### src/rtl/simon_pkg.sv
// Shared constants, state encoding and LFSR helper for the Simon autoplayer.
package simon_pkg;

  localparam logic [2:0] LED_MODE_INPUT    = 3'b001;
  localparam logic [2:0] LED_MODE_PLAYBACK = 3'b010;
  localparam logic [2:0] LED_MODE_REPEAT   = 3'b100;
  localparam logic [2:0] LED_MODE_DONE     = 3'b111;

  // Fibonacci taps 8,6,5,4 expressed as bit positions 7,5,4,3.
  localparam logic [7:0] LFSR_TAPS = 8'hB8;

  typedef enum logic [2:0] {
    StIdle,
    StGen,
    StCapture,
    StReplay,
    StHalt,
    StWaitAck
  } player_state_e;

  function automatic logic [7:0] lfsr_step(logic [7:0] s);
    return {s[6:0], ^(s & LFSR_TAPS)};
  endfunction

endpackage

### src/rtl/simon_autoplayer_if.sv
// Switch/button/LED connection between the autoplayer (master) and the Simon game (slave).
interface simon_autoplayer_if;
  logic [2:0] mode_leds;
  logic [3:0] pattern_leds;
  logic [3:0] pattern;
  logic       pclk;

  modport master (
    input  mode_leds,
    input  pattern_leds,
    output pattern,
    output pclk
  );

  modport slave (
    output mode_leds,
    output pattern_leds,
    input  pattern,
    input  pclk
  );
endinterface

### src/rtl/simon_press_gen.sv
// Button-press timer: setup low, press high, release low, settle, then a one-cycle ack.
module simon_press_gen #(
  parameter int unsigned SETUP_CYCLES  = 2,
  parameter int unsigned PRESS_CYCLES  = 3,
  parameter int unsigned SETTLE_CYCLES = 2
) (
  input  logic sysclk,
  input  logic rst,
  input  logic req,
  output logic pclk,
  output logic ack
);

  localparam int unsigned Total = SETUP_CYCLES + 2 * PRESS_CYCLES + SETTLE_CYCLES;
  localparam int unsigned CntW  = $clog2(Total + 1);

  logic [CntW-1:0] cnt_q, cnt_d;
  logic            run_q, run_d;
  logic            pclk_q, pclk_d;
  logic            ack_q, ack_d;

  // cnt counts cycles since the req cycle, so the req cycle itself is setup cycle 0.
  always_comb begin
    run_d = run_q;
    cnt_d = cnt_q;
    if (run_q) begin
      cnt_d = cnt_q + 1'b1;
    end else if (req) begin
      run_d = 1'b1;
      cnt_d = CntW'(1);
    end
    pclk_d = run_d && (cnt_d >= CntW'(SETUP_CYCLES)) &&
             (cnt_d < CntW'(SETUP_CYCLES + PRESS_CYCLES));
    ack_d  = run_d && (cnt_d == CntW'(Total));
    if (ack_d) begin
      run_d = 1'b0;
    end
  end

  always_ff @(posedge sysclk or posedge rst) begin
    if (rst) begin
      cnt_q  <= '0;
      run_q  <= 1'b0;
      pclk_q <= 1'b0;
      ack_q  <= 1'b0;
    end else begin
      cnt_q  <= cnt_d;
      run_q  <= run_d;
      pclk_q <= pclk_d;
      ack_q  <= ack_d;
    end
  end

  assign pclk = pclk_q;
  assign ack  = ack_q;

endmodule

### src/rtl/simon_autoplayer.sv
// Plays Simon from the switch side: generates a pattern, captures playback, replays it,
// and counts completed rounds until the game reports done.
module simon_autoplayer
  import simon_pkg::*;
#(
  parameter int unsigned MAX_SEQ       = 64,
  parameter int unsigned SETUP_CYCLES  = 2,
  parameter int unsigned PRESS_CYCLES  = 3,
  parameter int unsigned SETTLE_CYCLES = 2,
  parameter logic [7:0]  LFSR_SEED     = 8'hA5
) (
  input  logic                      sysclk,
  input  logic                      rst,
  input  logic                      start,
  input  logic                      inject_err,
  simon_autoplayer_if.master        game,
  output logic [6:0]                rounds,
  output logic                      busy,
  output logic                      game_over,
  output logic                      error
);

  localparam int unsigned IdxW  = $clog2(MAX_SEQ) + 1;
  localparam int unsigned AddrW = $clog2(MAX_SEQ);

  player_state_e   state_q, ret_q, ack_next;
  logic [7:0]      lfsr_q;
  logic [IdxW-1:0] idx_q, len_q;
  logic [3:0]      pattern_q;
  logic            req_q, ack;
  logic [6:0]      rounds_q;
  logic            busy_q, game_over_q, error_q;
  logic            ack_done;

  logic [3:0]       mem [MAX_SEQ];
  logic [AddrW-1:0] addr;
  logic [3:0]       rd_data, replay_pat, gen_pat;

  assign addr       = idx_q[AddrW-1:0];
  assign rd_data    = mem[addr];
  assign replay_pat = (inject_err && (idx_q == len_q - 1'b1)) ?
                      {rd_data[2:0], rd_data[3]} : rd_data;
  assign gen_pat    = 4'b0001 << lfsr_q[1:0];

  always_ff @(posedge sysclk) begin
    if (state_q == StCapture) begin
      mem[addr] <= game.pattern_leds;
    end
  end

  // Where the game's response after a press leads; anything unlisted halts with error.
  always_comb begin
    ack_next = StHalt;
    ack_done = 1'b0;
    if (game.mode_leds == LED_MODE_DONE && ret_q != StCapture) begin
      ack_done = 1'b1;
    end else begin
      case (ret_q)
        StGen: begin
          if (game.mode_leds == LED_MODE_PLAYBACK)   ack_next = StCapture;
          else if (game.mode_leds == LED_MODE_INPUT) ack_next = StGen;
        end
        StCapture: begin
          if (game.mode_leds == LED_MODE_PLAYBACK && idx_q != IdxW'(MAX_SEQ)) begin
            ack_next = StCapture;
          end else if (game.mode_leds == LED_MODE_REPEAT) begin
            ack_next = StReplay;
          end
        end
        StReplay: begin
          if (game.mode_leds == LED_MODE_REPEAT && idx_q < len_q)      ack_next = StReplay;
          else if (game.mode_leds == LED_MODE_INPUT && idx_q == len_q) ack_next = StGen;
        end
        default: ack_next = StHalt;
      endcase
    end
  end

  always_ff @(posedge sysclk or posedge rst) begin
    if (rst) begin
      state_q     <= StIdle;
      ret_q       <= StIdle;
      lfsr_q      <= LFSR_SEED;
      idx_q       <= '0;
      len_q       <= '0;
      pattern_q   <= '0;
      req_q       <= 1'b0;
      rounds_q    <= '0;
      busy_q      <= 1'b0;
      game_over_q <= 1'b0;
      error_q     <= 1'b0;
    end else begin
      req_q <= 1'b0;
      unique case (state_q)
        StIdle: begin
          if (start && game.mode_leds == LED_MODE_INPUT) begin
            pattern_q <= gen_pat;
            lfsr_q    <= lfsr_step(lfsr_q);
            req_q     <= 1'b1;
            ret_q     <= StGen;
            busy_q    <= 1'b1;
            state_q   <= StWaitAck;
          end
        end
        StGen: begin
          pattern_q <= gen_pat;
          lfsr_q    <= lfsr_step(lfsr_q);
          req_q     <= 1'b1;
          ret_q     <= StGen;
          state_q   <= StWaitAck;
        end
        StCapture: begin
          idx_q     <= idx_q + 1'b1;
          pattern_q <= '0;
          req_q     <= 1'b1;
          ret_q     <= StCapture;
          state_q   <= StWaitAck;
        end
        StReplay: begin
          pattern_q <= replay_pat;
          idx_q     <= idx_q + 1'b1;
          req_q     <= 1'b1;
          ret_q     <= StReplay;
          state_q   <= StWaitAck;
        end
        StWaitAck: begin
          if (ack) begin
            state_q <= ack_next;
            if (ack_next == StHalt) begin
              pattern_q   <= '0;
              busy_q      <= 1'b0;
              game_over_q <= game_over_q | ack_done;
              error_q     <= error_q | !ack_done;
            end
            if (ret_q == StCapture && ack_next == StReplay) begin
              len_q <= idx_q;
              idx_q <= '0;
            end else if (ret_q == StGen && ack_next == StCapture) begin
              idx_q <= '0;
            end
            if (ret_q == StReplay && ack_next == StGen && rounds_q != 7'd127) begin
              rounds_q <= rounds_q + 1'b1;
            end
          end
        end
        StHalt: ;
        default: begin
          state_q   <= StHalt;
          pattern_q <= '0;
          busy_q    <= 1'b0;
          error_q   <= 1'b1;
        end
      endcase
    end
  end

  simon_press_gen #(
    .SETUP_CYCLES (SETUP_CYCLES),
    .PRESS_CYCLES (PRESS_CYCLES),
    .SETTLE_CYCLES(SETTLE_CYCLES)
  ) u_press_gen (
    .sysclk(sysclk),
    .rst   (rst),
    .req   (req_q),
    .pclk  (game.pclk),
    .ack   (ack)
  );

  assign game.pattern = pattern_q;
  assign rounds       = rounds_q;
  assign busy         = busy_q;
  assign game_over    = game_over_q;
  assign error        = error_q;

endmodule

### src/flat_wrapper.sv
// flat-port wrapper written by rule: the top's interface ports become plain ports
module simon_autoplayer_flat import simon_pkg::*;
#(
  parameter int unsigned MAX_SEQ       = 64,
  parameter int unsigned SETUP_CYCLES  = 2,
  parameter int unsigned PRESS_CYCLES  = 3,
  parameter int unsigned SETTLE_CYCLES = 2,
  parameter logic [7:0]  LFSR_SEED     = 8'hA5
)
  (sysclk, rst, start, inject_err, rounds, busy, game_over, error, game_mode_leds, game_pattern_leds, game_pattern, game_pclk);
  simon_autoplayer_if game_i ();
  input  logic sysclk;
  input  logic rst;
  input  logic start;
  input  logic inject_err;
  output logic [6:0] rounds;
  output logic busy;
  output logic game_over;
  output logic error;
  input wire logic [$bits(game_i.mode_leds)-1:0] game_mode_leds;
  input wire logic [$bits(game_i.pattern_leds)-1:0] game_pattern_leds;
  output wire logic [$bits(game_i.pattern)-1:0] game_pattern;
  output wire logic [$bits(game_i.pclk)-1:0] game_pclk;
  assign game_i.mode_leds = game_mode_leds;
  assign game_i.pattern_leds = game_pattern_leds;
  assign game_pattern = game_i.pattern;
  assign game_pclk = game_i.pclk;
  simon_autoplayer #(.MAX_SEQ(MAX_SEQ), .SETUP_CYCLES(SETUP_CYCLES), .PRESS_CYCLES(PRESS_CYCLES), .SETTLE_CYCLES(SETTLE_CYCLES), .LFSR_SEED(LFSR_SEED)) u_core (.sysclk(sysclk), .rst(rst), .start(start), .inject_err(inject_err), .game(game_i), .rounds(rounds), .busy(busy), .game_over(game_over), .error(error));
endmodule
### config.mk
export PLATFORM = ihp-sg13g2
export DESIGN_NAME = simon_autoplayer_flat
export DESIGN_NICKNAME = d
export VERILOG_FILES = /design/src/rtl/simon_pkg.sv /design/src/rtl/simon_autoplayer_if.sv /design/src/rtl/simon_press_gen.sv /design/src/rtl/simon_autoplayer.sv /design/src/flat_wrapper.sv
export SDC_FILE = /design/constraint.sdc
export NUM_CORES = 1
export LEC_CHECK = 0
export ABC_AREA = 1
export BUFFER_PORTS_ARGS = -buffer_cell sg13g2_buf_2
export CAP_MARGIN = 20
export CORE_ASPECT_RATIO = 1.1
export CORE_UTILIZATION = 45
export DETAILED_ROUTE_END_ITERATION = 7
export SLEW_MARGIN = 20
export SYNTH_ARGS = -nofsm -noshare
export SYNTH_HDL_FRONTEND = slang
export SYNTH_SLANG_ARGS = --single-unit
### constraint.sdc
create_clock -name sysclk -period 3 [get_ports sysclk]
set_input_delay 0.15 -clock sysclk [delete_from_list [all_inputs] [get_ports sysclk]]
set_output_delay 0.15 -clock sysclk [all_outputs]
set_load 0.1 [all_outputs]
==> Yosys cells after proc, flatten, opt, wreduce, memory -nomap -nowiden <==
Memories as Yosys holds them, arrays and structs flattened.
Index checks and enable logic that the tools add are counted.
W data, S select, Z words.
{ "word_totals": {"inputBits": 11, "mem_count": 1, "reg_bits": 50, "mem_bits_rw": 256} }
{ "memory_table": {"columns": ["memory", "depth", "word_bits", "rd", "rd_ports_with_merged_regs", "write_ports", "line_no", "text"], "rows": [
  ["u_core.mem", 64, 4, 1, 0, 1, "simon_autoplayer.sv:35", "logic [3:0] mem [MAX_SEQ];"]
]} }
{ "classes": {"shifts": 1, "n_addsub": 4, "magnitude_cmp": 3, "bitwise": 5, "n_eq_ne": 26, "muxes": 41, "reduce_logical": 33} }
{ "ops": {"columns": ["cell", "count"], "rows": [
  ["$mux W3", 10],
  ["$mux W4", 6],
  ["$pmux W3 S4", 2],
  ["$eq A3 B2 Y1 const B", 7],
  ["$mux W7", 3],
  ["$pmux W4 S5", 1],
  ["$reduce_and A3 Y1", 6],
  ["$pmux W8 S2", 1],
  ["$eq A3 B3 Y1 const B", 5],
  ["$add A7 B1 Y7 const B", 2],
  ["$eq A7 B7 Y1", 2],
  ["$ne A7 B7 Y1 const B", 2],
  ["$pmux W7 S2", 1],
  ["$logic_and A1 B1 Y1", 13],
  ["$eq A3 B1 Y1 const B", 4],
  ["$mux W1", 12],
  ["$pmux W3 S3", 1],
  ["$mux W8", 1],
  ["$reduce_and A4 Y1", 2],
  ["$reduce_xor A8 Y1", 1],
  ["$lt A7 B7 Y1", 1],
  ["$sub A7 B1 Y7 const B", 1],
  ["$reduce_or A5 Y1", 1],
  ["$add A4 B1 Y4 const B", 1],
  ["other kinds (20)", 27]
]} }

==> Longest topological paths before layout <==
Gate-level depths: netlist (run 1).
{ "logic_depth": {"word_depth": 12, "mapped_depth": 17, "ltp_nobuf": 14} }

==> Cells and area by module <==
A second synthesis (run 1) with hierarchy kept.
{ "hier_totals": {"cells_unflattened": 1823, "hier_area_um2": 27529.8} }
{ "by_module_without_submodules": {"columns": ["mod", "seq_area_each_um2", "area_each_um2", "n_inst", "cells_each"], "rows": [
  ["simon_autoplayer", 14598.7, 26887.5, 1, 1780],
  ["simon_press_gen", 342.9, 642.3, 1, 43]
]} }

==> Worst setup path after synthesis (run 1) <==
OpenSTA, ideal clock, no wires.
{ "synth_path": {"kind": "register to register", "from": "register u_core.idx_q[1]", "to": "register u_core.rounds_q[5] (netlist: u_core.rounds[5])", "n_path_buf": 2, "arrival_ns": 1.149, "setup_slack_ns": 1.713, "path_stages_with_launch": 12, "synth_period_minus_slack_ns": 1.287, "setup_ns": 0.138, "path_cell_list": "dfrbpq_1 buf_8 buf_8 xor2_1 nor2_2 nand3_1 o21ai_1 a21oi_2 inv_2 nand3_1 nand2b_1 xnor2_1"} }
{ "synth_via": {"elab_chain_len": 10} }
{ "synth_rtl": {"columns": ["element", "line_no", "text"], "rows": [
  ["start, declared", "simon_autoplayer.sv:28", "logic [IdxW-1:0] idx_q, len_q;"],
  ["start signal, assigned", "simon_autoplayer.sv:113", "idx_q <= idx_q + 1'b1;"],
  ["start signal, assigned", "simon_autoplayer.sv:121", "idx_q <= idx_q + 1'b1;"],
  ["branches (longest 4 deep; another with $lt A7 B7 Y1)", null, null],
  ["$pmux W3 S3 (*)", "simon_autoplayer.sv:58", "case (ret_q)"],
  ["$mux W3 (*)", "simon_autoplayer.sv:55", "if (game.mode_leds == LED_MODE_DONE && ret_q != StCapture) begin"],
  ["$eq A3 B1 Y1 (*)", "simon_autoplayer.sv:141", "if (ret_q == StReplay && ack_next == StGen && rounds_q != 7'd127) begin"],
  ["$logic_and A1 B1 Y1 (*) (2 in a row)", "simon_autoplayer.sv:141", null],
  ["$reduce_and A3 Y1 (no line) (*)", null, null],
  ["end signal, assigned", "simon_autoplayer.sv:142", "rounds_q <= rounds_q + 1'b1;"],
  ["end, declared", "simon_autoplayer.sv:31", "logic [6:0] rounds_q;"]
]} }
Mark *: on every way between the ends.
A chain may end at the register's enable or synchronous reset.

==> Final worst setup path (run 1) <==
{ "layout_path": {"from": "register u_core.idx_q[0]", "to": "memory u_core.mem[10][2]"} }
{ "layout_lines": {"columns": ["element", "line_no"], "rows": [
  ["end, declared", "simon_autoplayer.sv:35"]
]} }
Straight into the memory's write port.

==> results of run 1 <==
-- worst max-delay path, delay by kind of cell (launching register included) --
family	cells	cell delay, ns
buffers and inverters	4	0.50
AOI/OAI and AO/OA	1	0.16
and+or+nand+nor	3	1.31
DFF	1	0.20
-- flip-flops by register name, indices dropped and copies added, names as in the netlist --
| register | count |
|---|---|
| u_core.u_press_gen.ack | 1 |
| u_core.ret_q | 2 |
| u_core.u_press_gen.pclk | 1 |
| u_core.state_q | 3 |
| u_core.u_press_gen.run_q | 1 |
| u_core.game_over | 1 |
| u_core.rounds | 7 |
| u_core.u_press_gen.cnt_q | 4 |
| u_core.len_q | 7 |
| u_core.idx_q | 7 |
| u_core.lfsr_q | 8 |
| u_core.error | 1 |
| u_core.game.pattern | 4 |
| u_core.busy | 1 |
| u_core.req_q | 1 |
| u_core.mem | 256 |
-- path summary, 6_finish.rpt --
path,from,end,slack [ns],cells past startpoint
max,u_core.idx_q[0],u_core.mem[10][2],0.69,8
min,start,u_core.req_q,0.11,3
max reg2reg,u_core.idx_q[0],u_core.mem[10][2],0.69,8
min reg2reg,u_core.lfsr_q[2],u_core.lfsr_q[3],0.27,1
max in group asynchronous,rst,u_core.rounds[0],2.09,5
min in group asynchronous,rst,u_core.u_press_gen.cnt_q[3],0.15,2
-- through the flow --
stage | power, mW | area (um2) | util | worst slack, ns
after floorplan | 7.49 | 29200 | - | 1.71
final | 11.6 | 31500 | 0.522 | 0.687
after global placement | 8.22 | 29400 | 0.488 | 0.822
after CTS | 11.6 | 31500 | 0.522 | 0.703
after detailed placement | 8.25 | 29400 | 0.488 | 0.712
after global routing | 12.1 | 31500 | 0.522 | 0.472
-- routing by layer --
| layer | vias to the layer above | global-route usage | routed length, um |
|---|---|---|---|
| Metal4 | 7 | 0.00272 | 2330 |
| Metal5 | - | 0 | 82 |
| Metal2 | 5800 | 0.232 | 29400 |
| Metal1 | 6503 | - | - |
| Metal3 | 285 | 0.154 | 25600 |
-- layout by cell type (no fill, tap or decap), types with 67 or more instances in the layout --
cell type  synthesis  routed
a21oi_1           72      72
o21ai_1          284     284
nand2_1          499     499
tiehi              1     256
nor2b_1           71      71
dfrbpq_1         305     305
buf_1             29     127
nand3_1          113     113
nand2_2           67      67
nor2_1            88      88
-- power breakdown --
group | switching [mW] | internal (mW) | total (mW)
combinational | 2.00 | 0.857 | 2.86
clock | 1.18 | 2.20 | 3.38
sequential | 0.109 | 5.27 | 5.38
total | 3.29 | 8.33 | 11.6
-- kinds of logic (layout without fill, tap and decap cells) --
logic type	count (synthesis)	in the layout	synth area share
other cells	1	256	0.000265
xor+xnor	17	17	0.00901
compound gates	378	378	0.127
mux	1	1	0.000663
buf+inv	158	280	0.0525
simple gates	889	889	0.265
flops	305	305	0.546
-- layout make-up --
| cell class | instances | share of cell area |
|---|---|---|
| Timing Repair Buffer | 158 | 0.0386 |
| Clock buffer | 50 | 0.0658 |
| Multi-Input combinational cell | 1285 | 0.349 |
| Tie cell | 256 | 0.0590 |
| Sequential cell | 305 | 0.474 |
| Inverter | 71 | 0.0134 |
| Clock inverter | 1 | 0.000173 |
==> flow_summary.toml, run 1 <==
[layout]
finalNonFillerCells = 2126
multiInputGateArea_um2 = 11000
fillCellCount = 3405
n_antenna_cell = 0
seq_area_um2 = 14900
nNetsFinal = 2136
drive_gt1_frac = 0.0880
areaGrowthSynthToFinish_pct = 15.1

[sta]
final-setup-viol-count = 0
rsz0062_at_grt = "no"
timing.fmax_mhz = 432
fanout_violations = 0
period_minus_slack_ns = 2.31
timing.hold.ws_ns = 0.109
slew_violations = 0
finClkSkew_ns = 0.00669
finalSetupTns_ns = 0
finalCritPeriodShare = 0.771
finalHoldViolCount = 0
worst_slew_pin_slew_ns = 0.719
slew_headroom = 0.713

[status]
outcome = "complete, no violations"

[critical_path]
start_kind = "register"
endpoint_kind = "register"
crit_path_max_fanout = 8
cpMostUsedCell = "buf_1"
arrival_ns = 2.48
cp.required_ns = 3.17
slowest_delay_ns = 0.62
cp_slowest_cell = "nor3_2"
crit_chain = "buf_1, buf_1, inv_4, buf_1, nand2_1, nor3_2, nand2_2, o21ai_1"
path_class = "reg -> reg"

[cts]
holdBufCountCts = 0
cts_inserted_buffers = 48
clk_path_buf_depth = 3
clk_pin_slew_ns = 0.03
cts_resized = 0
clkLatencyLatePin_ns = 0.31
cts_sinks = 305
cts_tree = "done"
clock-root-buffer = "buf_8"
cts_setup_buffers = 0
cts_max_level = 3

[global_routing]
grt_max_degree = 9
grt_first_pass_wirelength_um = 88300
grt_overflow = 0
antenna_found_initial = 0
track_usage = 0.0952
grt_pass1_vias = 12800

[floorplan]
rows = 68
io_pins = 26
nWellTaps = 0
core_um2 = 60300
die_y_um = 294
start_util = 0.454
die_x_um = 270
dieArea_um2 = 79300

[synthesis]
yosys_warnings = 1
synth_ff_type = "dfrbpq_1"
syn_avg_cell_area_um2 = 15.7
netlist_top_cells_count = "nand2_1 (499), dfrbpq_1 (305), o21ai_1 (284)"
synth_top_area_frac = 0.546
netlist-cell-type-count = 32
ys_ff_latch = 305
seq_area_frac_synth = 0.546
synth_area_leaders = "dfrbpq_1 (55%), nand2_1 (13%), o21ai_1 (9.4%)"
synth.most_common_cell = "nand2_1"
synth_cells = 1749
syn_area_um2 = 27400
yosys.area.top_type = "dfrbpq_1"

[routing]
ant_nets = 0
drc = 0
dr_total_vias = 12600
routedWlPerCell_um = 27.0
firstDrtPassIters = 5
vias_per_cell = 5.92
dr.first_iter.drc_count = 752
wl_um = 57500

[place]
gp_congestion = 0.474
place_inst = 2075
post-dp-hpwl_um = 43800
numPortBuffers = 25

[power]
p_per_area_nw_per_um2 = 369
peakVddDrop_v = 0.0149
p_leak_nw = 1990

[run]
max_cap_violations = 0

[min_path]
hp-class = "in -> reg"
No activity file was read; power rests on OpenSTA's default activity.
==> run 2: changes to the inputs <==
- PLACE_DENSITY: default -> 0.65
- clock period: 3 -> 1.94 ns (I/O delays scaled with it)
==> flow_summary.toml, run 2 (synthesis results as in run 1) <==
[status]
outcome = "complete, no violations"

[power]
p_leak_nw = 1960
power_frac_comb = 0.254
sw_frac_of_total = 0.285
peakVddDrop_v = 0.0144
p_per_area_nw_per_um2 = 572
clkPwrFrac = 0.288
p_sw_mw = 5.18
p_int_mw = 13.0
pwr-share-seq = 0.458

[sta]
finalSetupTns_ns = 0
rsz0062_at_grt = "no"
slew_headroom = 0.813
timing.hold.ws_ns = 0.0536
finalCritPeriodShare = 0.922
final-setup-viol-count = 0
slew_violations = 0
finClkSkew_ns = 0.0125
period_minus_slack_ns = 1.79
fanout_violations = 0
worst_slew_pin_slew_ns = 0.468
setup_ws_ns = 0.151
finalHoldViolCount = 0
timing.fmax_mhz = 559

[min_path]
hp-class = "in -> async"

[routing]
drc = 0
ant_nets = 0
dr.first_iter.drc_count = 765
vias_per_cell = 5.91
routedWlPerCell_um = 26.2
firstDrtPassIters = 5
dr_total_vias = 12700
wl_um = 56300

[critical_path]
slowest_delay_ns = 0.26
arrival_ns = 1.98
path_class = "reg -> reg"
cpLargestDelayFamily = "simple AND/OR/NAND/NOR gates"
worst-path-buf-inv = 3
cp_slowest_cell = "dfrbpq_1"
cp.required_ns = 2.13
cpMostUsedCell = "nand2_1"
crit_path_max_fanout = 7
start_kind = "register"
crit_chain = "inv_4, nor2_2, buf_2, buf_1, nand2_1, nor2b_1, nand2_1, nand3_1, nand2_1, nor2_1, nand3_1, nand3_1, nand2_1, nand2_1, nand2_1"
endpoint_kind = "register"
r2r_setup_slack_ns = 0.15

[layout]
n_antenna_cell = 0
final_cell_mix = "nand2_1 (499), dfrbpq_1 (305), o21ai_1 (284), tiehi (256), buf_1 (130)"
final_cell_area_um2 = 31800
regMostFlops = "u_core.mem"
drive_gt1_frac = 0.0980
largest_registers = "u_core.mem: 256 flops, u_core.lfsr_q: 8 flops"
largest_reg_flops = 256
multiInputGateArea_um2 = 11000
areaGrowthSynthToFinish_pct = 16.2
final_core_util = 0.527
nNetsFinal = 2163
fillCellCount = 3483
final_common_cell = "nand2_1"
seq_area_um2 = 14900

[floorplan]
die_x_um = 270
nWellTaps = 0
start_util = 0.454
core_um2 = 60300
io_pins = 26
die_y_um = 294
dieArea_um2 = 79300
rows = 68

[cts]
cts_sinks = 305
clk_pin_slew_ns = 0.03
clkLatencyLatePin_ns = 0.31
clk_path_buf_depth = 3
cts_tree = "done"
cts_inserted_buffers = 48
holdBufCountCts = 0
cts_max_level = 3
clock-root-buffer = "buf_8"

[global_routing]
track_usage = 0.0938
grt_max_degree = 9
grt_first_pass_wirelength_um = 87200
grt_overflow = 0
antenna_found_initial = 0
grt_pass1_vias = 12500

[place]
gp_congestion = 0.451
pre_cts_ws_ns = 0.121
place_area_um2 = 29700
post-dp-hpwl_um = 42800
numPortBuffers = 25

[run]
max_cap_violations = 0
run 2: cell count changes in the layout (fill, tap and decap cells not counted), sizes merged:
cell  before  now
buf      208  235
run 2: final timing paths:
kind	depth (start not counted)	to	from
setup / recovery	15	u_core.game.pattern[1]	u_core.idx_q[1]
hold / removal	2	u_core.u_press_gen.cnt_q[0]	rst
setup reg to reg	15	u_core.game.pattern[1]	u_core.idx_q[1]
hold reg to reg	1	u_core.lfsr_q[7]	u_core.lfsr_q[6]
max in group asynchronous	4	u_core.idx_q[0]	rst
min in group sysclk	3	u_core.req_q	start
run 2: what timing repair did:
item                       4_1_cts  5_1_grt
hold endpoints to repair         0        0
gates resized for setup          0        2
setup buffers                    0        0
setup endpoints to repair        0        3
run 2: through the flow:
| step | total power, mW | cells |
|---|---|---|
| 6_report | 18.2 | 2153 |
| 5_1_grt | 19.0 | 2153 |
| 4_1_cts | 18.2 | 2153 |
| 3_5_place_dp | 13.0 | 2102 |
| 3_3_place_gp | 12.9 | 2102 |
| 2_1_floorplan | 11.6 | 2004 |
run 2: layout make-up:
class	count	share of cell area
flip-flops and latches	305	0.470
multi-input cells	1285	0.346
clock buffers	50	0.0652
tie cells	256	0.0584
repair buffers	185	0.0474
inverters	71	0.0133
clock inverters	1	0.000171
run 2: power by group through the flow:
stage | logic (mW) | clock network (mW) | registers [mW]
3_3_place_gp | 4.54 | 0 | 8.37
3_5_place_dp | 4.57 | 0 | 8.38
4_1_cts | 4.60 | 5.28 | 8.32
6_report | 4.62 | 5.23 | 8.32
2_1_floorplan | 3.11 | 0 | 8.47
5_1_grt | 5.16 | 5.51 | 8.34
run 2: per-layer routing:
layer   share of wire  vias up  routed length [um]  global-route usage
Metal1              -     6550                   -                   -
Metal2           0.53     5902               29800               0.237
Metal3           0.43      264               24400               0.145
Metal4          0.036        5                2040             0.00218
Metal5         0.0010        -                  57                   0
==> run 3: changes to the inputs <==
- CORE_ASPECT_RATIO: 1.1 -> 1.5
==> flow_summary.toml, run 3 (synthesis results as in run 1) <==
[floorplan]
dieArea_um2 = 79700
rows = 79
start_util = 0.456
die_y_um = 337
nWellTaps = 0
core_um2 = 60100
io_pins = 26
die_x_um = 236

[layout]
final_cell_mix = "nand2_1 (498), dfrbpq_1 (303), o21ai_1 (284), tiehi (256), buf_1 (117)"
drive_gt1_frac = 0.105
regMostFlops = "u_core.mem"
areaGrowthSynthToFinish_pct = 17.0
final_common_cell = "nand2_1"
n_antenna_cell = 0
largest_registers = "u_core.mem: 256 flops, u_core.lfsr_q: 8 flops"
fillCellCount = 3396
largest_reg_flops = 256
nNetsFinal = 2161

[critical_path]
start_kind = "register"
timing.rr.end = "u_core.game.pattern[1]"
cpLargestDelayFamily = "simple AND/OR/NAND/NOR gates"
path_class = "reg -> reg"
cpMostUsedCell = "nand2_1"
r2r_start = "u_core.idx_q[2]"
cp_slowest_cell = "dfrbpq_1"
worst-path-buf-inv = 2
slowest_delay_ns = 0.35
arrival_ns = 1.95
endpoint_kind = "register"
cp.required_ns = 2.09
r2r_setup_slack_ns = 0.15
crit_path_max_fanout = 8
crit_chain = "buf_1, buf_1, nand3_1, nor2_1, nor2b_1, nand2_1, nand2_1, nor2_1, nand3_1, nand3_1, nand2_1, nand2_1, nand2_1"
r2r_cells = 13

[global_routing]
grt_pass1_vias = 12600
grt_max_degree = 9
grt_overflow = 0
track_usage = 0.0987
antenna_found_initial = 0
grt_first_pass_wirelength_um = 90100

[cts]
cts_max_level = 3
clock-root-buffer = "buf_16"
cts_tree = "done"
clk_pin_slew_ns = 0.03
clkLatencyLatePin_ns = 0.28
cts_inserted_buffers = 48
clk_path_buf_depth = 3
cts_sinks = 305
holdBufCountCts = 0

[routing]
wl_um = 59400
dr.first_iter.drc_count = 982
metal2_length_um = 33000
dr_wl_metal3_um = 22600
routedWlPerCell_um = 27.6
dr_total_vias = 13100
firstDrtPassIters = 4
wl_metal4_um = 3800
drc = 0
vias_per_cell = 6.09
ant_nets = 0

[power]
finalPower_mw = 18.7
power_frac_comb = 0.250
pwr-share-seq = 0.446
p_int_mw = 13.4
sw_frac_of_total = 0.284
p_per_area_nw_per_um2 = 584
p_leak_nw = 1950
clkPwrFrac = 0.304
peakVddDrop_v = 0.0185
p_sw_mw = 5.32

[run]
max_cap_violations = 0

[sta]
final-setup-viol-count = 0
timing.fmax_mhz = 558
slew_violations = 0
finalSetupTns_ns = 0
finalHoldViolCount = 0
worst_slew_pin_slew_ns = 0.333
period_minus_slack_ns = 1.79
finClkSkew_ns = 0.00799
finalCritPeriodShare = 0.923
fanout_violations = 0
rsz0062_at_grt = "no"
slew_headroom = 0.867

[place]
gp_congestion = 0.447
numPortBuffers = 25
post-dp-hpwl_um = 45200

[min_path]
hold_start = "start"
hold_end = "u_core.req_q"
worstHoldPathCells = 3
hp-class = "in -> reg"

[status]
outcome = "complete, no violations"
## run 3: repair_timing
item	CTS	global route
gates resized for setup	0	7
hold endpoints to repair	0	0
endpoints found under the setup margin	0	4
setup buffers	0	1
## run 3: cell type report
class                      instances  area (um2)  share of cell area
tie                              256        1860              0.0580
timing repair buffer             183        1520              0.0475
clock buffer                      50        2270              0.0708
inverter                          71         426              0.0133
multi-input combinational       1285       11000               0.343
sequential                       305       14900               0.467
clock inverter                     1        5.44            0.000170
## run 3: through the flow
stage	hold slack [ns]	utilization	cells	worst slack, ns	instance area, um2
after global routing	0.0958	0.533	2151	0.0137	32000
after floorplan	0.248	-	2004	0.653	29200
final	0.109	0.533	2151	0.149	32000
after global placement	0.255	0.495	2099	0.0690	29700
after detailed placement	0.263	0.495	2099	0.0157	29700
after CTS	0.0660	0.533	2150	0.00539	32000
## run 3: power by group through the flow
stage	Sequential [mW]	Combinational [mW]	Clock [mW]
global route	8.37	5.18	5.93
global placement	8.39	4.58	0
floorplan	8.47	3.11	0
detailed placement	8.40	4.62	0
CTS	8.34	4.64	5.71
finish	8.35	4.67	5.68
## run 3: worst register-to-register path, delay by kind of cell, from the launching register on
kind          cells  stage delay [ns]
buf+inv           2             0.49
simple gates     11             0.84
flops             1             0.35
## run 3: worst max path at each step
| stage | startpoint | to | slack (ns) | depth (start not counted) |
|---|---|---|---|---|
| global placement | u_core.idx_q[1] | u_core.game.pattern[3] | 0.07 | 16 |
| finish | u_core.idx_q[2] | u_core.game.pattern[1] | 0.15 | 13 |
| CTS | u_core.idx_q[1] | u_core.game.pattern[3] | 0.005 | 16 |
| detailed placement | u_core.idx_q[1] | u_core.game.pattern[3] | 0.02 | 16 |
| global route | u_core.idx_q[2] | u_core.game.pattern[1] | 0.01 | 13 |
| floorplan | u_core.idx_q[1] | u_core.rounds[5] | 0.65 | 11 |
## run 3: layer usage
layer   up-vias  part of all wire  global-route usage
Metal1     6552                 -                   -
Metal2     6089              0.55               0.272
Metal3      445              0.38               0.132
Metal4        4             0.064             0.00456
Metal5        -           0.00032                   0
